Note: the PDK is modified. The flow below ran on IHP SG13G2 with a modified .lib file, in which the cells' delays, pin capacitances and power were randomly rescaled. The results are therefore not those of the original IHP SG13G2. The other PDK files (.lef, .gds, wire RC) are unchanged.

## config.mk

```make
export PLATFORM = ihp-sg13g2
export DESIGN_NAME = ld_ext_unit
export DESIGN_NICKNAME = d
export VERILOG_FILES = /design/src/rtl/ld_ext_unit.sv
export SDC_FILE = /design/constraint.sdc
export NUM_CORES = 1
export LEC_CHECK = 0
export ABC_CLOCK_PERIOD_IN_PS = 2310
export BUFFER_PORTS_ARGS = -buffer_cell sg13g2_buf_2
export CORE_MARGIN = 20
export CORE_UTILIZATION = 57
export DETAILED_ROUTE_END_ITERATION = 10
export LIB_FILES = /design/modified/sg13g2_stdcell_typ_1p20V_25C.lib
export PLACE_DENSITY = 0.82
export SETUP_SLACK_MARGIN = 0.05
export SYNTH_ARGS = -nofsm -noshare
export SYNTH_HDL_FRONTEND = slang
export SYNTH_SLANG_ARGS = --single-unit
```

## constraint.sdc

```tcl
create_clock -name clk -period 2.31 [get_ports clk]
set_input_delay 0 -clock clk [delete_from_list [all_inputs] [get_ports clk]]
set_output_delay 0 -clock clk [all_outputs]
set_load 0.02 [all_outputs]
```

## src/rtl/ld_ext_unit.sv

```systemverilog
// Load-data extraction/extension unit: selects the addressed byte/half/word/dword lane
// from a memory read word, sign- or zero-extends it, flags misalignment, and queues results.
module ld_ext_unit #(
    parameter  int DW    = 32,
    parameter  int TW    = 5,
    parameter  int DEPTH = 2,
    localparam int OFFW  = $clog2(DW / 8)
) (
    input  logic            clk,
    input  logic            rst,
    input  logic            in_valid,
    output logic            in_ready,
    input  logic [DW-1:0]   in_data,
    input  logic [OFFW-1:0] in_addr_lo,
    input  logic [1:0]      in_size,
    input  logic            in_ext,
    input  logic [TW-1:0]   in_tag,
    output logic            out_valid,
    input  logic            out_ready,
    output logic [DW-1:0]   out_data,
    output logic [TW-1:0]   out_tag,
    output logic            out_misalign,
    output logic [15:0]     err_cnt
);
    localparam int PW = (DEPTH > 1) ? $clog2(DEPTH) : 1;
    localparam int CW = $clog2(DEPTH + 1);

    // Stage A registers
    logic            r_valid_a;
    logic [DW-1:0]   r_data_a;
    logic [OFFW-1:0] r_off_a;
    logic [1:0]      r_size_a;
    logic            r_ext_a;
    logic [TW-1:0]   r_tag_a;

    // Output FIFO
    logic [DW-1:0] r_mem_data [DEPTH];
    logic [TW-1:0] r_mem_tag  [DEPTH];
    logic          r_mem_mis  [DEPTH];
    logic [PW-1:0] r_wptr;
    logic [PW-1:0] r_rptr;
    logic [CW-1:0] r_count;
    logic [15:0]   r_err_cnt;

    logic                 w_pop;
    logic                 w_room;
    logic                 w_push;
    logic                 w_accept;
    logic [PW-1:0]        w_wptr_next;
    logic [PW-1:0]        w_rptr_next;
    logic [1:0]           w_size_eff;
    logic [6:0]           w_sh;
    logic [DW-1:0]        w_shifted;
    logic [DW-1:0]        w_up;
    logic signed [DW-1:0] w_up_s;
    logic [DW-1:0]        w_ext_val;
    logic                 w_misalign;
    logic [DW-1:0]        w_result;

    // Lane is moved to the top of the word, then shifted back down arithmetically
    // or logically so one path covers every size and both extension modes.
    always_comb begin
        w_size_eff = ((DW == 32) && (r_size_a == 2'b11)) ? 2'b10 : r_size_a;
        w_shifted  = r_data_a >> {r_off_a, 3'b000};
        case (w_size_eff)
            2'b00:   w_sh = 7'(DW - 8);
            2'b01:   w_sh = 7'(DW - 16);
            2'b10:   w_sh = 7'(DW - 32);
            default: w_sh = 7'd0;
        endcase
        w_up      = w_shifted << w_sh;
        w_up_s    = w_up;
        w_ext_val = r_ext_a ? $unsigned(w_up_s >>> w_sh) : (w_up >> w_sh);
        case (w_size_eff)
            2'b01:   w_misalign = r_off_a[0];
            2'b10:   w_misalign = |r_off_a[1:0];
            2'b11:   w_misalign = |r_off_a;
            default: w_misalign = 1'b0;
        endcase
        w_result = w_misalign ? '0 : w_ext_val;
    end

    assign w_pop       = (r_count != '0) && out_ready;
    assign w_room      = (r_count < CW'(DEPTH)) || w_pop;
    assign w_push      = r_valid_a && w_room;
    assign in_ready    = !r_valid_a || w_room;
    assign w_accept    = in_valid && in_ready;
    assign w_wptr_next = (r_wptr == PW'(DEPTH - 1)) ? '0 : r_wptr + 1'b1;
    assign w_rptr_next = (r_rptr == PW'(DEPTH - 1)) ? '0 : r_rptr + 1'b1;

    always_ff @(posedge clk or posedge rst) begin
        if (rst) begin
            r_valid_a <= 1'b0;
            r_data_a  <= '0;
            r_off_a   <= '0;
            r_size_a  <= '0;
            r_ext_a   <= 1'b0;
            r_tag_a   <= '0;
        end else if (w_accept) begin
            r_valid_a <= 1'b1;
            r_data_a  <= in_data;
            r_off_a   <= in_addr_lo;
            r_size_a  <= in_size;
            r_ext_a   <= in_ext;
            r_tag_a   <= in_tag;
        end else if (w_push) begin
            r_valid_a <= 1'b0;
        end
    end

    always_ff @(posedge clk or posedge rst) begin
        if (rst) begin
            for (int i = 0; i < DEPTH; i++) begin
                r_mem_data[i] <= '0;
                r_mem_tag[i]  <= '0;
                r_mem_mis[i]  <= 1'b0;
            end
        end else if (w_push) begin
            r_mem_data[r_wptr] <= w_result;
            r_mem_tag[r_wptr]  <= r_tag_a;
            r_mem_mis[r_wptr]  <= w_misalign;
        end
    end

    always_ff @(posedge clk or posedge rst) begin
        if (rst) begin
            r_wptr    <= '0;
            r_rptr    <= '0;
            r_count   <= '0;
            r_err_cnt <= '0;
        end else begin
            if (w_push) begin
                r_wptr <= w_wptr_next;
            end
            if (w_pop) begin
                r_rptr <= w_rptr_next;
            end
            case ({w_push, w_pop})
                2'b10:   r_count <= r_count + 1'b1;
                2'b01:   r_count <= r_count - 1'b1;
                default: r_count <= r_count;
            endcase
            if (w_push && w_misalign && (r_err_cnt != 16'hFFFF)) begin
                r_err_cnt <= r_err_cnt + 16'd1;
            end
        end
    end

    assign out_valid    = (r_count != '0);
    assign out_data     = r_mem_data[r_rptr];
    assign out_tag      = r_mem_tag[r_rptr];
    assign out_misalign = r_mem_mis[r_rptr];
    assign err_cnt      = r_err_cnt;

endmodule

```

## ihp-sg13g2_excerpts/config.mk

```make
# Some lines of ihp-sg13g2/config.mk
# The design's config.mk overrides what is set with ?=.
export DONT_USE_CELLS += \
sg13g2_lgcp_1 \
sg13g2_sighold \
sg13g2_slgcp_1 \
sg13g2_dfrbp_2
export CORE_MARGIN ?= 17.5
export PLACE_DENSITY ?= 0.65
export MIN_ROUTING_LAYER    ?= Metal2
export MAX_ROUTING_LAYER    ?= Metal5
```

## ihp-sg13g2_excerpts/tech.lef

```lef
# Some lines of ihp-sg13g2/lef/sg13g2_tech.lef
LAYER Metal1
  TYPE ROUTING ;
  DIRECTION HORIZONTAL ;
  PITCH 0.42 ;
  WIDTH 0.16 ;
END Metal1
LAYER Metal2
  TYPE ROUTING ;
  DIRECTION VERTICAL ;
  PITCH 0.48 ;
  WIDTH 0.20 ;
END Metal2
LAYER Metal3
  TYPE ROUTING ;
  DIRECTION HORIZONTAL ;
  PITCH 0.42 ;
  WIDTH 0.20 ;
END Metal3
LAYER Metal4
  TYPE ROUTING ;
  DIRECTION VERTICAL ;
  PITCH 0.48 ;
  WIDTH 0.20 ;
END Metal4
LAYER Metal5
  TYPE ROUTING ;
  DIRECTION HORIZONTAL ;
  PITCH 0.42 ;
  WIDTH 0.20 ;
END Metal5
# Some lines of ihp-sg13g2/lef/sg13g2_stdcell.lef
SITE CoreSite
  CLASS CORE ;
  SIZE 0.48 BY 3.78 ;
END CoreSite
```

## ihp-sg13g2_excerpts/setRC.tcl

```tcl
# Some lines of ihp-sg13g2/setRC.tcl
# Resistance in kohm and capacitance in pF, per um of wire. Final timing uses extracted values instead.
set_layer_rc -layer Metal2 -resistance 2.53519E-03 -capacitance 1.69121E-04
set_layer_rc -layer Metal3 -resistance 1.54329E-03 -capacitance 1.82832E-04
set_layer_rc -layer Metal4 -resistance 6.31424E-04 -capacitance 1.66454E-04
set_layer_rc -layer Metal5 -resistance 6.84051E-04 -capacitance 8.57431E-05
set_wire_rc -signal -resistance 2.07259E-03 -capacitance 1.73072E-04
set_wire_rc -clock -resistance 2.48603E-03 -capacitance 1.44812E-04
```

## ihp-sg13g2_excerpts/modified/cells.lib

```liberty
/* modified .lib: these are not the original PDK's values */
/* Excerpt of the modified library that the flow read. Cells: for some kinds of gate, the type with
   the most total area after synthesis (run 1). It also covers part of the worst setup path after
   layout (run 1). Delay tables are given for some arcs of that path, cut to the rows and columns
   near its slews and loads. Of an arc's conditions, only those that set its delay on the path are
   kept. The other tables are samples, cut to their first index points. Other cells, attributes and
   tables are omitted. */
/* /design/modified/sg13g2_stdcell_typ_1p20V_25C.lib (modified) */
library (sg13g2_stdcell_typ_1p20V_25C) {
  delay_model : table_lookup;
  capacitive_load_unit (1,pf);
  leakage_power_unit : "1pW";
  time_unit : "1ns";
  voltage_unit : "1V";
  input_threshold_pct_fall : 50;
  input_threshold_pct_rise : 50;
  nom_voltage : 1.2;
  output_threshold_pct_fall : 50;
  output_threshold_pct_rise : 50;
  slew_lower_threshold_pct_fall : 20;
  slew_lower_threshold_pct_rise : 20;
  slew_upper_threshold_pct_fall : 80;
  slew_upper_threshold_pct_rise : 80;
  power_lut_template (POWER_7x7ds1) {
    variable_1 : input_transition_time;
    variable_2 : total_output_net_capacitance;
  }
  lu_table_template (TIMING_DELAY_7x7ds1) {
    variable_1 : input_net_transition;
    variable_2 : total_output_net_capacitance;
  }
  power_lut_template (passive_POWER_7x1ds1) {
    variable_1 : input_transition_time;
  }
  cell (sg13g2_a21oi_2) {
    area : 14.5152;
    cell_leakage_power : 354.866;
    pin (Y) {
      direction : "output";
      function : "!((A1*A2)+B1)";
    }
    pin (A1) {
      direction : "input";
      capacitance : 0.00819639;
      rise_capacitance : 0.00811894;
      fall_capacitance : 0.00827382;
    }
    pin (A2) {
      direction : "input";
      capacitance : 0.00857319;
      rise_capacitance : 0.00870162;
      fall_capacitance : 0.00844477;
    }
    pin (B1) {
      direction : "input";
      capacitance : 0.00795256;
      rise_capacitance : 0.00815213;
      fall_capacitance : 0.00775297;
    }
  }
  cell (sg13g2_a221oi_1) {
    area : 14.5152;
    pin (Y) {
      direction : "output";
      function : "!((A1*A2)+(B1*B2)+C1)";
      timing () {
        related_pin : "A1";
        timing_sense : negative_unate;
        timing_type : combinational;
        when : "(A2 * !B1 * !B2 * !C1)";
        cell_fall (TIMING_DELAY_7x7ds1) {
          index_1 ("0.0186, 0.0966, 0.174");
          index_2 ("0.001, 0.0234");
          values ( \
            "0.0266818, 0.0787285", \
            "0.045464, 0.100632", \
            "0.0580939, 0.120651" \
          );
        }
      }
    }
    pin (A1) {
      direction : "input";
      capacitance : 0.00418284;
      rise_capacitance : 0.00414716;
      fall_capacitance : 0.00421851;
    }
    pin (A2) {
      direction : "input";
      capacitance : 0.00423348;
      rise_capacitance : 0.00430157;
      fall_capacitance : 0.00416541;
    }
    pin (B1) {
      direction : "input";
      capacitance : 0.00412359;
      rise_capacitance : 0.00411186;
      fall_capacitance : 0.00413532;
    }
    pin (B2) {
      direction : "input";
      capacitance : 0.00425903;
      rise_capacitance : 0.0043502;
      fall_capacitance : 0.00416788;
    }
    pin (C1) {
      direction : "input";
      capacitance : 0.00402682;
      rise_capacitance : 0.00413605;
      fall_capacitance : 0.00391759;
    }
  }
  cell (sg13g2_and4_1) {
    area : 14.5152;
    cell_leakage_power : 261.283;
    pin (X) {
      direction : "output";
      function : "(A*B*C*D)";
      timing () {
        related_pin : "A";
        timing_sense : positive_unate;
        timing_type : combinational;
        cell_rise (TIMING_DELAY_7x7ds1) {
          index_1 ("0.0186, 0.0966, 0.174");
          index_2 ("0.001, 0.0234");
          values ( \
            "0.0580293, 0.100291", \
            "0.0733686, 0.115981", \
            "0.0858967, 0.128976" \
          );
        }
      }
    }
    pin (A) {
      direction : "input";
      capacitance : 0.00253565;
      rise_capacitance : 0.00252135;
      fall_capacitance : 0.00254996;
    }
    pin (B) {
      direction : "input";
      capacitance : 0.0026705;
      rise_capacitance : 0.00270738;
      fall_capacitance : 0.0026336;
    }
    pin (C) {
      direction : "input";
      capacitance : 0.00266557;
      rise_capacitance : 0.00271242;
      fall_capacitance : 0.00261873;
    }
    pin (D) {
      direction : "input";
      capacitance : 0.00267409;
      rise_capacitance : 0.00273104;
      fall_capacitance : 0.00261713;
    }
  }
  cell (sg13g2_buf_1) {
    area : 7.2576;
    pin (X) {
      direction : "output";
      function : "A";
      timing () {
        related_pin : "A";
        timing_sense : positive_unate;
        timing_type : combinational;
        cell_rise (TIMING_DELAY_7x7ds1) {
          index_1 ("0.0966, 0.174, 0.3294");
          index_2 ("0.039, 0.0648");
          values ( \
            "0.177445, 0.243515", \
            "0.197196, 0.263377", \
            "0.226491, 0.292373" \
          );
        }
      }
    }
    pin (A) {
      direction : "input";
      capacitance : 0.00312348;
      rise_capacitance : 0.00316397;
      fall_capacitance : 0.00308299;
    }
  }
  cell (sg13g2_buf_2) {
    area : 9.072;
    cell_leakage_power : 199.7;
    pin (X) {
      direction : "output";
      function : "A";
    }
    pin (A) {
      direction : "input";
      capacitance : 0.00361458;
      rise_capacitance : 0.00367494;
      fall_capacitance : 0.00355422;
    }
  }
  cell (sg13g2_dfrbpq_1) {
    area : 48.9888;
    cell_leakage_power : 622.83;
    pin (Q) {
      direction : "output";
      function : "IQ";
      timing () {
        related_pin : "CLK";
        timing_sense : non_unate;
        timing_type : rising_edge;
        cell_rise (TIMING_DELAY_7x7ds1) {
          index_1 ("0.0186, 0.0966");
          index_2 ("0.0234, 0.039, 0.0648");
          values ( \
            "0.163951, 0.196005, 0.249189", \
            "0.192179, 0.224319, 0.277238" \
          );
        }
      }
    }
    pin (CLK) {
      direction : "input";
      capacitance : 0.00326822;
      rise_capacitance : 0.00350383;
      fall_capacitance : 0.00299334;
      internal_power () {
        rise_power (passive_POWER_7x1ds1) {
          index_1 ("0.0186, 0.0966");
          values ( \
            "0.0169016, 0.0163106" \
          );
        }
      }
    }
    pin (D) {
      direction : "input";
      capacitance : 0.00167515;
      rise_capacitance : 0.00166325;
      fall_capacitance : 0.00168707;
    }
    pin (RESET_B) {
      direction : "input";
      capacitance : 0.00600226;
      rise_capacitance : 0.00601398;
      fall_capacitance : 0.00599249;
    }
    ff (IQ,IQN) {
      clear : "RESET_B'";
      clocked_on : "CLK";
      next_state : "D";
    }
  }
  cell (sg13g2_inv_1) {
    area : 5.4432;
    cell_leakage_power : 57.9629;
    pin (Y) {
      direction : "output";
      function : "!(A)";
      timing () {
        related_pin : "A";
        timing_sense : negative_unate;
        timing_type : combinational;
        cell_rise (TIMING_DELAY_7x7ds1) {
          index_1 ("0.0186, 0.0966");
          index_2 ("0.001, 0.0234, 0.039");
          values ( \
            "0.0133671, 0.055183, 0.0832891", \
            "0.0258917, 0.0827964, 0.112022" \
          );
        }
      }
    }
    pin (A) {
      direction : "input";
      capacitance : 0.0041578;
      rise_capacitance : 0.00423284;
      fall_capacitance : 0.00408278;
    }
  }
  cell (sg13g2_mux2_1) {
    area : 18.144;
    cell_leakage_power : 418.776;
    pin (X) {
      direction : "output";
      function : "(!S*A0)+(S*A1)";
      internal_power () {
        related_pin : "S";
        rise_power (POWER_7x7ds1) {
          index_1 ("0.0186, 0.0966");
          index_2 ("0.001, 0.0234");
          values ( \
            "0.0175182, 0.0182527", \
            "0.0173419, 0.0180392" \
          );
        }
      }
    }
    pin (A0) {
      direction : "input";
      capacitance : 0.00300299;
      rise_capacitance : 0.00304885;
      fall_capacitance : 0.00295713;
    }
    pin (A1) {
      direction : "input";
      capacitance : 0.00311538;
      rise_capacitance : 0.00316105;
      fall_capacitance : 0.00306971;
    }
    pin (S) {
      direction : "input";
      capacitance : 0.00545433;
      rise_capacitance : 0.00550432;
      fall_capacitance : 0.00540435;
    }
  }
  cell (sg13g2_mux2_2) {
    area : 19.9584;
    pin (X) {
      direction : "output";
      function : "(!S*A0)+(S*A1)";
      timing () {
        related_pin : "S";
        timing_sense : positive_unate;
        timing_type : combinational;
        when : "(!A0 * A1)";
        cell_rise (TIMING_DELAY_7x7ds1) {
          index_1 ("0.174, 0.3294");
          index_2 ("0.001, 0.0468, 0.078");
          values ( \
            "0.0916524, 0.139477, 0.166024", \
            "0.115162, 0.16516, 0.191632" \
          );
        }
      }
    }
    pin (A0) {
      direction : "input";
      capacitance : 0.00299385;
      rise_capacitance : 0.00303647;
      fall_capacitance : 0.00295121;
    }
    pin (A1) {
      direction : "input";
      capacitance : 0.00310529;
      rise_capacitance : 0.00314807;
      fall_capacitance : 0.00306251;
    }
    pin (S) {
      direction : "input";
      capacitance : 0.00544555;
      rise_capacitance : 0.00549569;
      fall_capacitance : 0.00539541;
    }
  }
  cell (sg13g2_nand2_1) {
    area : 7.2576;
    cell_leakage_power : 101.557;
    pin (Y) {
      direction : "output";
      function : "!(A*B)";
      timing () {
        related_pin : "A";
        timing_sense : negative_unate;
        timing_type : combinational;
        cell_rise (TIMING_DELAY_7x7ds1) {
          index_1 ("0.0186, 0.0966");
          index_2 ("0.001, 0.0234, 0.039");
          values ( \
            "0.0134036, 0.0512476, 0.0767566", \
            "0.0257863, 0.0764127, 0.102832" \
          );
        }
      }
    }
    pin (A) {
      direction : "input";
      capacitance : 0.00363627;
      rise_capacitance : 0.00368883;
      fall_capacitance : 0.00358372;
    }
    pin (B) {
      direction : "input";
      capacitance : 0.00375243;
      rise_capacitance : 0.003901;
      fall_capacitance : 0.00360385;
    }
  }
  cell (sg13g2_nor2_1) {
    area : 7.2576;
    cell_leakage_power : 74.6312;
    pin (Y) {
      direction : "output";
      function : "!(A+B)";
    }
    pin (A) {
      direction : "input";
      capacitance : 0.00325353;
      rise_capacitance : 0.00322303;
      fall_capacitance : 0.00328402;
    }
    pin (B) {
      direction : "input";
      capacitance : 0.00312339;
      rise_capacitance : 0.00320226;
      fall_capacitance : 0.00304451;
    }
  }
  cell (sg13g2_nor4_2) {
    area : 21.7728;
    pin (Y) {
      direction : "output";
      function : "!(A+B+C+D)";
      timing () {
        related_pin : "C";
        timing_sense : negative_unate;
        timing_type : combinational;
        cell_rise (TIMING_DELAY_7x7ds1) {
          index_1 ("0.0186, 0.0966, 0.174");
          index_2 ("0.0468, 0.078, 0.1296");
          values ( \
            "0.234564, 0.352607, 0.547491", \
            "0.251283, 0.369683, 0.565266", \
            "0.266827, 0.38538, 0.581143" \
          );
        }
      }
    }
    pin (A) {
      direction : "input";
      capacitance : 0.006162;
      rise_capacitance : 0.00609081;
      fall_capacitance : 0.00623318;
    }
    pin (B) {
      direction : "input";
      capacitance : 0.00611736;
      rise_capacitance : 0.0060988;
      fall_capacitance : 0.00613592;
    }
    pin (C) {
      direction : "input";
      capacitance : 0.0060691;
      rise_capacitance : 0.00609916;
      fall_capacitance : 0.00603905;
    }
    pin (D) {
      direction : "input";
      capacitance : 0.00592135;
      rise_capacitance : 0.00611899;
      fall_capacitance : 0.00572371;
    }
  }
  cell (sg13g2_o21ai_1) {
    area : 9.072;
    cell_leakage_power : 168.431;
    pin (Y) {
      direction : "output";
      function : "!((A1+A2)*B1)";
      timing () {
        related_pin : "A2";
        timing_sense : negative_unate;
        timing_type : combinational;
        cell_rise (TIMING_DELAY_7x7ds1) {
          index_1 ("0.0186, 0.0966");
          index_2 ("0.001, 0.0234");
          values ( \
            "0.0327509, 0.121164", \
            "0.0492225, 0.141116" \
          );
        }
      }
      internal_power () {
        related_pin : "B1";
        rise_power (POWER_7x7ds1) {
          index_1 ("0.0186, 0.0966");
          index_2 ("0.001, 0.0234");
          values ( \
            "0.00203685, 0.00265452", \
            "0.00185239, 0.00237064" \
          );
        }
      }
    }
    pin (A1) {
      direction : "input";
      capacitance : 0.0047876;
      rise_capacitance : 0.00491914;
      fall_capacitance : 0.00465607;
    }
    pin (A2) {
      direction : "input";
      capacitance : 0.00474365;
      rise_capacitance : 0.00500911;
      fall_capacitance : 0.0044782;
    }
    pin (B1) {
      direction : "input";
      capacitance : 0.00455767;
      rise_capacitance : 0.00468546;
      fall_capacitance : 0.00442989;
    }
  }
  cell (sg13g2_or2_1) {
    area : 9.072;
    cell_leakage_power : 108.001;
    pin (X) {
      direction : "output";
      function : "(A+B)";
      timing () {
        related_pin : "A";
        timing_sense : positive_unate;
        timing_type : combinational;
        cell_rise (TIMING_DELAY_7x7ds1) {
          index_1 ("0.0186, 0.0966, 0.174");
          index_2 ("0.001, 0.0234, 0.039");
          values ( \
            "0.0332564, 0.0721812, 0.0978067", \
            "0.0551829, 0.0944165, 0.120073", \
            "0.0693232, 0.10907, 0.134702" \
          );
        }
      }
    }
    pin (A) {
      direction : "input";
      capacitance : 0.00316;
      rise_capacitance : 0.0031479;
      fall_capacitance : 0.00317208;
    }
    pin (B) {
      direction : "input";
      capacitance : 0.00294031;
      rise_capacitance : 0.00300667;
      fall_capacitance : 0.00287395;
    }
  }
  cell (sg13g2_xnor2_1) {
    area : 14.5152;
    cell_leakage_power : 259.04;
    pin (Y) {
      direction : "output";
      function : "!(A^B)";
      timing () {
        related_pin : "A";
        timing_sense : non_unate;
        timing_type : combinational;
        cell_rise (TIMING_DELAY_7x7ds1) {
          index_1 ("0.0186, 0.0966");
          index_2 ("0.001, 0.0234");
          values ( \
            "0.0315497, 0.108121", \
            "0.0475239, 0.126778" \
          );
        }
      }
    }
    pin (A) {
      direction : "input";
      capacitance : 0.00798294;
      rise_capacitance : 0.00803007;
      fall_capacitance : 0.00793581;
    }
    pin (B) {
      direction : "input";
      capacitance : 0.0072254;
      rise_capacitance : 0.00725565;
      fall_capacitance : 0.00719515;
    }
  }
}
```

# results with the modified .lib
# Use of the excerpt's cells after synthesis (run 1)
# cell n total_area_um2
set synth_cell_usage {}
lappend synth_cell_usage {dfrbpq_1 139 6809.4}
lappend synth_cell_usage {mux2_1 113 2050.3}
lappend synth_cell_usage {o21ai_1 74 671.3}
lappend synth_cell_usage {nand2_1 82 595.1}
lappend synth_cell_usage {a21oi_2 10 145.2}
lappend synth_cell_usage {buf_2 16 145.2}
lappend synth_cell_usage {xnor2_1 10 145.2}
lappend synth_cell_usage {nor2_1 17 123.4}
lappend synth_cell_usage {buf_1 14 101.6}
lappend synth_cell_usage {or2_1 11 99.8}
lappend synth_cell_usage {a221oi_1 3 43.5}
lappend synth_cell_usage {inv_1 8 43.5}
lappend synth_cell_usage {and4_1 2 29.0}
lappend synth_cell_usage {nor4_2 1 21.8}
lappend synth_cell_usage {mux2_2 1 20.0}
lappend synth_cell_usage {{other types (16)} 81 870.6}
lappend synth_cell_usage {total 582 11914.9}

# Cell delays on the worst setup path of the routed design (run 1)
# Extracted parasitics: loads include the wires, and delays are computed at the effective capacitance, not at the whole load.
dict set report layout_path_start {
  path_kind {reg-to-reg}
  launch_clk_at_ns 0.3758
}
# cell arc edges input_wire_delay_ns input_transition_ns load_pF cell_delay_ns t_out_ns
set layout_path_arcs {}
lappend layout_path_arcs {dfrbpq_1 {CLK -> Q} {rise -> rise} 0.0000 0.0227 0.0400 0.1994 0.5752}
lappend layout_path_arcs {buf_1 {A -> X} {rise -> rise} 0.0002 0.1237 0.0494 0.2107 0.7861}
lappend layout_path_arcs {mux2_2 {S -> X} {rise -> rise} 0.0003 0.1893 0.0297 0.1238 0.9101}
lappend layout_path_arcs {a221oi_1 {A1 -> Y} {rise -> fall} 0.0005 0.0478 0.0091 0.0528 0.9635}
lappend layout_path_arcs {nor4_2 {C -> Y} {fall -> rise} 0.0002 0.0514 0.0516 0.2592 1.2228}
lappend layout_path_arcs {buf_1 {A -> X} {rise -> rise} 0.0012 0.3028 0.0405 0.2250 1.4490}
lappend layout_path_arcs {buf_1 {A -> X} {rise -> rise} 0.0004 0.1572 0.0503 0.2212 1.6706}
lappend layout_path_arcs {a21oi_1 {B1 -> Y} {rise -> fall} 0.0011 0.1928 0.0115 0.0552 1.7270}
lappend layout_path_arcs {o21ai_1 {A2 -> Y} {fall -> rise} 0.0000 0.0638 0.0114 0.0841 1.8111}
dict set report layout_capture {
  arrival_ns 1.8114
  required_ns 2.5910
  setup_slack_ns 0.7796
}

# results with the modified .lib
==> metrics.md, run 1 <==
| Metric | Value |
|---|---|
| Status | `finished with violations` |
| Failing checks | `fanout limit` |
| Worst hold path type | `input port to flip-flop` |
| DR WL Metal3 | `10,800 µm` |
| I/O pins | `102` |
| CTS buffer count | `49` |
| H-tree depth | `5` |
| Chip height | `185 µm` |
| Average size of a mapped cell | `20.5 µm²` |
| GPL Wtd Cong | `0.522` |
| Metal2 WL | `13,500 µm` |
| Setup crit end kind | `flip-flop` |
| Most frequent cells in the layout | `dfrbpq_1 (139), mux2_1 (113), buf_2 (113), nand2_1 (82), o21ai_1 (74)` |
| Sw frac | `21.2%` |
| Top cell type's share of synthesized area | `57.2%` |
| Yosys Warn Count | `1` |
| Finish-stage setup viols | `0` |
| Avg WL per Cell | `31.1 µm` |
| Clock-pin slew on the worst setup and hold paths | `0.03 ns` |
| Top Family by Delay on Critical Path | `buffers and inverters` |
| CP required | `2.59 ns` |
| Synth area leader | `dfrbpq_1` |
| Max-Cap Viols | `0` |
| Initial DRC Count | `421` |
| Post-route setup TNS | `0 ns` |
| Vias | `5,291` |
| Nature of the critical path startpoint | `flip-flop` |
| Crit-path cells | `buf_1 -> mux2_2 -> a221oi_1 -> nor4_2 -> buf_1 -> buf_1 -> a21oi_1 -> o21ai_1` |
| CP arrival | `1.81 ns` |
| Antenna Nets Post-Route | `0` |
| Psw | `2.85 mW` |
| Flops & latches, synth | `139` |
| Pin count of the biggest net entering global routing | `17` |
| Slew margin rel. | `86.1%` |
| Worst-margin pin slew | `0.350 ns` |
| Netlist Area Pre-Place | `0.0119 mm²` |
| Leakage | `658 nW` |
| Number of global-route vias before repair | `5,477` |
| Critical-path maximum fanout | `8` |
| Sequential power share | `51.6%` |
| Crit path time final | `1.53 ns` |
| # port buffers | `101` |
| Metal4 wire length | `1180 µm` |
| Drt via density | `6.46` |
| Area delta synth->final | `28.3%` |
| Initial core utilization | `59.2%` |
| Total grt overflow | `0` |
| Fin crit share | `66.3%` |
| CP dominant cell by count | `buf_1` |
| First-pass GRT wire length | `39,100 µm` |
| Mapped Cells | `582` |
| Postcts setup bufs | `0` |
| # fillers | `753` |
| Ant. Diodes | `0` |
| Final #Nets | `856` |
| Wirelength, routed | `25,500 µm` |
| Clk sinks | `139` |
| Unrepaired setup endpoints after global routing | `false` |
| Clk pwr share | `25.8%` |
| Syn_nets | `628` |
| Maximum vdd ir drop | `18,700 µV` |
| Ys flop type | `dfrbpq_1` |
| Synth top area cells | `dfrbpq_1 (57%), mux2_1 (17%), o21ai_1 (5.6%)` |
| Post-DP HPWL | `17,800 µm` |
| Logic pwr share | `22.6%` |
| Num tapcells | `0` |
| Initial antenna violation count | `0` |
| Max-fanout violation count | `1` |
| DIE WIDTH | `185 µm` |
| Internal Power | `10.6 mW` |
| Pwr per Cell Area | `880 mW/mm²` |
| Total track usage | `10.2%` |
| Count of unique library cells instantiated by Yosys | `31` |
| Core Area | `0.0201 mm²` |
| Commonest non-fill, non-tap cell in the layout | `dfrbpq_1` |
| # DRC | `0` |
| Clk buf depth | `3` |
| Fmax achieved | `653 MHz` |
| Clock root cell | `buf_8` |
| Rows | `37` |
| Fin. Hold Viols | `0` |
| Crit-path slowest cell | `nor4_2` |
| Critical path class | `flip-flop to flip-flop` |
| Buf/Inv on CP | `3` |
| Die footprint | `0.0341 mm²` |
| Fraction of layout cells with a size suffix above 1 | `21.5%` |
| Crit-path max cell delay | `0.26 ns` |
| Power Total | `13.5 mW` |
| TritonRoute pass-1 iters | `5` |
| Slew Viols, Final | `0` |
| Worst-Skew Late Latency | `0.39 ns` |
| Sequential area share after synthesis | `57.2%` |
| Fin Clk Skew | `0.00945 ns` |
| CTS tree | `done` |
cell type report:
cell class	instances	area [µm²]	area share, %
sequential	139	6810	44.6
inverter	8	43.5	0.285
timing repair buffer	216	2170	14.2
clock buffer	60	1600	10.5
multi-input combinational	396	4660	30.5
metrics by stage:
stage / util (%) / cells / hold WS (ns) / worst slack (ns) / area, µm²
2_1_floorplan: - / 582 / 0.0616 / 0.411 / 11900
3_3_place_gp: 64.2 / 713 / 0.126 / 0.915 / 12900
3_5_place_dp: 64.2 / 713 / 0.127 / 0.840 / 12900
4_1_cts: 75.9 / 819 / 0.0732 / 0.834 / 15300
5_1_grt: 75.9 / 819 / 0.0567 / 0.681 / 15300
6_report: 75.9 / 819 / 0.0935 / 0.780 / 15300
routing by layer:
metal | vias to the layer above | GRT usage [%] | share of wire [%]
Metal3 | 176 | 15.0 | 42
Metal5 | - | 0 | 0
Metal1 | 2604 | - | -
Metal2 | 2511 | 26.7 | 53
Metal4 | 0 | 0.426 | 4.6
registers in the layout, summed over array words and instances, names as in the netlist:
name,cells
r_mem_mis,2
r_count,2
r_mem_data,64
r_mem_tag,10
r_size_a,2
err_cnt,16
r_wptr,1
r_tag_a,5
r_valid_a,1
r_ext_a,1
r_rptr,1
r_data_a,32
r_off_a,2
synthesized netlist by cell type (4+ instances only):
cell type  number
inv_1           8
a21oi_1         8
xnor2_1        10
or2_1          11
nand4_1         4
nand2_1        82
a22oi_1         8
buf_4           6
buf_1          14
buf_2          16
nor2b_1         4
nand2b_1       13
a21oi_2        10
nor2_1         17
nand3_1        21
dfrbpq_1      139
o21ai_1        74
mux2_1        113
cell families (layout without fill, tap and decap cells):
logic type      after synthesis  after routing  synth area share (%)
simple gates                164            164                  11.4
flops                       139            139                  57.2
mux                         114            114                  17.4
compound gates              106            106                  8.88
buf+inv                      47            284                  3.76
xor+xnor                     12             12                  1.46
power by group through the flow:
stage          Clock [mW]  Combinational [mW]  Sequential [mW]
2_1_floorplan           0                2.24             6.88
3_3_place_gp            0                2.86             6.92
5_1_grt              3.61                3.22             7.00
6_report             3.48                3.04             6.94
3_5_place_dp            0                2.93             6.96
4_1_cts              3.47                3.03             6.93
path summary, 6_finish.rpt:
kind	slack (ns)	cells past startpoint	startpoint	endpoint
setup reg to reg	0.78	8	r_off_a[0]	r_mem_data[26]
hold / removal	0.09	3	in_data[4]	r_data_a[4]
setup / recovery	0.78	8	r_off_a[0]	r_mem_data[26]
max in group asynchronous	1.27	6	rst	r_mem_data[27]
min in group asynchronous	0.25	3	rst	r_mem_data[44]
hold reg to reg	0.20	2	r_mem_data[45]	r_mem_data[45]
timing repair:
item                      in CTS  in global routing
hold endpoints to repair      60                  0
hold buffers                  46                  0
resized for setup              0                  0
worst min-delay path: stages:
cell and delay [ns]:
dlygate4sd3_1 0.32, buf_2 0.06, mux2_1 0.05
Note: power is estimated with default switching activity, not from simulation.
==> run 2, diff against run 1 <==
ABC_AREA = 1   (was unset)
ABC_CLOCK_PERIOD_IN_PS = 1430   (was 2310)
clock period = 1.43 ns   (was 2.31 ns; I/O delays follow)
# results with the modified .lib
==> metrics.md, run 2 <==
| Metric | Value |
|---|---|
| Status | `finished with violations` |
| Failing checks | `fanout limit` |
| H-tree depth | `5 (unchanged)` |
| Pwr per Cell Area | `1370 mW/mm² (+56%)` |
| Pin count of the biggest net entering global routing | `17 (unchanged)` |
| CP arrival | `1.59 ns (-0.22 ns)` |
| Setup crit end kind | `flip-flop` |
| Post-synthesis mux area share | `7.72% (-9.7 points)` |
| Worst hold path type | `input port to flip-flop` |
| Placed cells | `876 (+23%)` |
| Max-fanout violation count | `1 (unchanged)` |
| Crit-path slowest cell | `dlygate4sd3_1` |
| Fin crit share | `90.2% (+24 points)` |
| DIE WIDTH | `186 µm (+1.0%)` |
| Power Total | `22.0 mW (+64%)` |
| CTS tree | `done` |
| Finish-stage setup viols | `0 (unchanged)` |
| Reg with most FFs | `r_mem_data` |
| Netlist Area Pre-Place | `0.0122 mm² (+2.6%)` |
| Top Family by Delay on Critical Path | `buffers and inverters` |
| Total grt overflow | `0 (unchanged)` |
| Syn_nets | `777 (+24%)` |
| Initial core utilization | `58.3% (-0.82 points)` |
| Worst-margin pin slew | `0.257 ns (-0.0924 ns)` |
| Fin Clk Skew | `0.0164 ns (+0.00694 ns)` |
| Sequential power share | `51.2% (-0.4 points)` |
| Clock root cell | `buf_8` |
| Slew Viols, Final | `0 (unchanged)` |
| Metal4 wire length | `1270 µm (+7.1%)` |
| Post-synth top cells | `nand2_1 (158), dfrbpq_1 (139), o21ai_1 (122)` |
| Num tapcells | `0 (unchanged)` |
| Wirelength, routed | `27,300 µm (+7.0%)` |
| Compound-Gate Fraction of Synth Area | `14.0% (+5.1 points)` |
| Clk sinks | `139 (unchanged)` |
| Hold path endpoint | `r_data_a[13]` |
| Cell Count, Final, Fillers Out | `1,000 (+22%)` |
| Post-DP HPWL | `18,900 µm (+6.0%)` |
| R2R Setup Slk | `0.14 ns (-0.64 ns)` |
| Crit path time final | `1.29 ns (-0.240 ns)` |
| Average size of a mapped cell | `16.7 µm² (-18%)` |
| # DRC | `0 (unchanged)` |
| Ant. Diodes | `0 (unchanged)` |
| Core Util, Final | `76.6% (+0.69 points)` |
| Psw | `5.03 mW (+76%)` |
| Worst r2r dst | `r_data_a[3]` |
| Count of unique library cells instantiated by Yosys | `25 (-19%)` |
| I/O pins | `102 (unchanged)` |
| WHS Path Cells | `4 (+1)` |
| Sw frac | `22.8% (+1.6 points)` |
| GPL Wtd Cong | `0.532 (+1.9%)` |
| TritonRoute pass-1 iters | `4 (-1)` |
| Maximum vdd ir drop | `20,300 µV (+8.4%)` |
| Fraction of layout cells with a size suffix above 1 | `18.6% (-2.9 points)` |
| Synth top area cells | `dfrbpq_1 (56%), nand2_1 (9.4%), o21ai_1 (9.1%)` |
| Largest family of logic cells by synthesized area | `simple AND/OR/NAND/NOR gates` |
| Avg WL per Cell | `27.3 µm (-12%)` |
| Initial DRC Count | `520 (+24%)` |
| Min-Delay Startpoint | `in_data[13]` |
| Leakage | `653 nW (-0.87%)` |
| Worst-Skew Late Latency | `0.38 ns (about the same)` |
| Commonest non-fill, non-tap cell in the layout | `nand2_1` |
| Logic pwr share | `23.2% (+0.6 points)` |
| Final hold slack | `0.0789 ns (-0.0146 ns)` |
| Clk buf depth | `3 (unchanged)` |
| Critical-path maximum fanout | `6 (-2)` |
| Clk pwr share | `25.6% (-0.2 points)` |
| Total track usage | `10.5% (+0.36 points)` |
| Flops & latches, synth | `139 (unchanged)` |
| Yosys Warn Count | `1 (unchanged)` |
| Most frequent cells in the layout | `nand2_1 (157), dfrbpq_1 (139), buf_2 (126), o21ai_1 (122), buf_1 (87)` |
| CP dominant cell by count | `dlygate4sd3_1` |
| Crit-path max cell delay | `0.35 ns (+0.09 ns)` |
| CTS buffer count | `49 (unchanged)` |
| Drt via density | `6.19 (-4.2%)` |
| Placed inst area | `0.0134 mm² (+4.0%)` |
| Sequential area share after synthesis | `55.7% (-1.5 points)` |
| Simple-Gate Fraction of Synth Area | `15.4% (+4.0 points)` |
| Buf/Inv on CP | `3 (unchanged)` |
| Unrepaired setup endpoints after global routing | `false` |
| Vias | `6,192 (+17%)` |
| Nature of the critical path startpoint | `flip-flop` |
| Chip height | `186 µm (+1.0%)` |
| Initial antenna violation count | `0 (unchanged)` |
| Post-route setup TNS | `0 ns (unchanged)` |
| Number of global-route vias before repair | `6,129 (+12%)` |
| Xor/xnor share of the synthesized area | `1.42% (-0.038 points)` |
| Design area | `0.0161 mm² (+5.0%)` |
| Rows | `38 (+2.7%)` |
| Antenna Nets Post-Route | `0 (unchanged)` |
| Internal Power | `17.0 mW (+60%)` |
| Slew margin rel. | `89.7% (+3.7 points)` |
| Core Area | `0.0210 mm² (+4.1%)` |
| Fin. Hold Viols | `0 (unchanged)` |
| CP required | `1.73 ns (-0.86 ns)` |
| Critical path class | `flip-flop to flip-flop` |
| R2R depth | `7 (-1)` |
| DR WL Metal3 | `11,100 µm (+2.5%)` |
| Synth area leader | `dfrbpq_1` |
| Critical R2R Launch | `r_count[1]` |
| Fmax achieved | `775 MHz (+19%)` |
| Die footprint | `0.0348 mm² (+2.1%)` |
| Mapped Cells | `731 (+26%)` |
| Top cell type's share of synthesized area | `55.7% (-1.5 points)` |
| Max reg flops | `64 (unchanged)` |
| Final #Nets | `1,037 (+21%)` |
| Crit-path cells | `nand3_1 -> nand2_2 -> buf_2 -> nor2_1 -> dlygate4sd3_1 -> a21oi_1 -> dlygate4sd3_1` |
| Clock-pin slew on the worst setup and hold paths | `0.02 ns (about the same)` |
| Most frequent cell after synthesis | `nand2_1` |
| First-pass GRT wire length | `41,700 µm (+6.7%)` |
| # fillers | `808 (+7.3%)` |
| Dpl ws | `0.196 ns (-0.644 ns)` |
| # port buffers | `101 (unchanged)` |
| Worst setup margin | `0.140 ns (-0.640 ns)` |
| Area delta synth->final | `31.3%` |
| Metal2 WL | `14,900 µm (+11%)` |
| Ys flop type | `dfrbpq_1` |
| Max-Cap Viols | `0 (unchanged)` |
run 2: cell count changes after synthesis, sizes merged, moves of 14 or more:
| cell | change |
|---|---|
| a21oi | +37 |
| buf | +14 |
| inv | +41 |
| mux2 | -62 |
| nand2 | +78 |
| nor2 | +22 |
| o21ai | +48 |
run 2: worst min-delay path: stages:
cell and delay, ns:
dlygate4sd3_1 0.32, buf_2 0.06, nor2_1 0.02, a21oi_1 0.02
run 2: layer usage:
metal | part of all wire [%] | vias to the layer above | GRT usage (%)
Metal1 | - | 3074 | -
Metal2 | 55 | 2887 | 28.4
Metal3 | 41 | 231 | 15.1
Metal4 | 4.6 | 0 | 0.170
Metal5 | 0 | - | 0
run 2: final cells by class:
class / count / area [µm²] / share of cell area [%]
Clock buffer: 60 / 1600 / 9.99
Sequential cell: 139 / 6810 / 42.4
Inverter: 49 / 269 / 1.67
Multi-Input combinational cell: 490 / 4710 / 29.3
Timing Repair Buffer: 262 / 2660 / 16.6
run 2: worst max path at each step:
| stage | startpoint | to | slack [ns] | cells after the start |
|---|---|---|---|---|
| after floorplan | rst | err_cnt[0] | 0.39 | 1 |
| after global placement | err_cnt[0] | err_cnt[8] | 0.32 | 11 |
| after detailed placement | err_cnt[0] | err_cnt[6] | 0.20 | 11 |
| after CTS | r_count[1] | r_data_a[3] | 0.07 | 7 |
| after global routing | r_count[1] | r_data_a[3] | 0.06 | 7 |
| final | r_count[1] | r_data_a[3] | 0.14 | 7 |
run 2: power groups by stage:
stage,Combinational (mW),Sequential [mW],Clock [mW]
5_1_grt,5.50,11.4,5.84
3_5_place_dp,4.86,11.3,0
2_1_floorplan,3.55,11.2,0
6_report,5.11,11.3,5.63
3_3_place_gp,4.75,11.3,0
4_1_cts,5.09,11.3,5.62
run 2: what timing repair did:
action                                 CTS  global route
hold buffers                            59             0
endpoints found under the hold margin   60             0
setup endpoints to repair                0             2
gates resized for setup                  0             3
setup buffers                            0             5
run 2: cell families (layout without fill, tap and decap cells):
kind of cell	after synthesis	count (layout)
buf+inv	102	371
simple gates	241	241
compound gates	185	185
mux	52	52
flops	139	139
xor+xnor	12	12
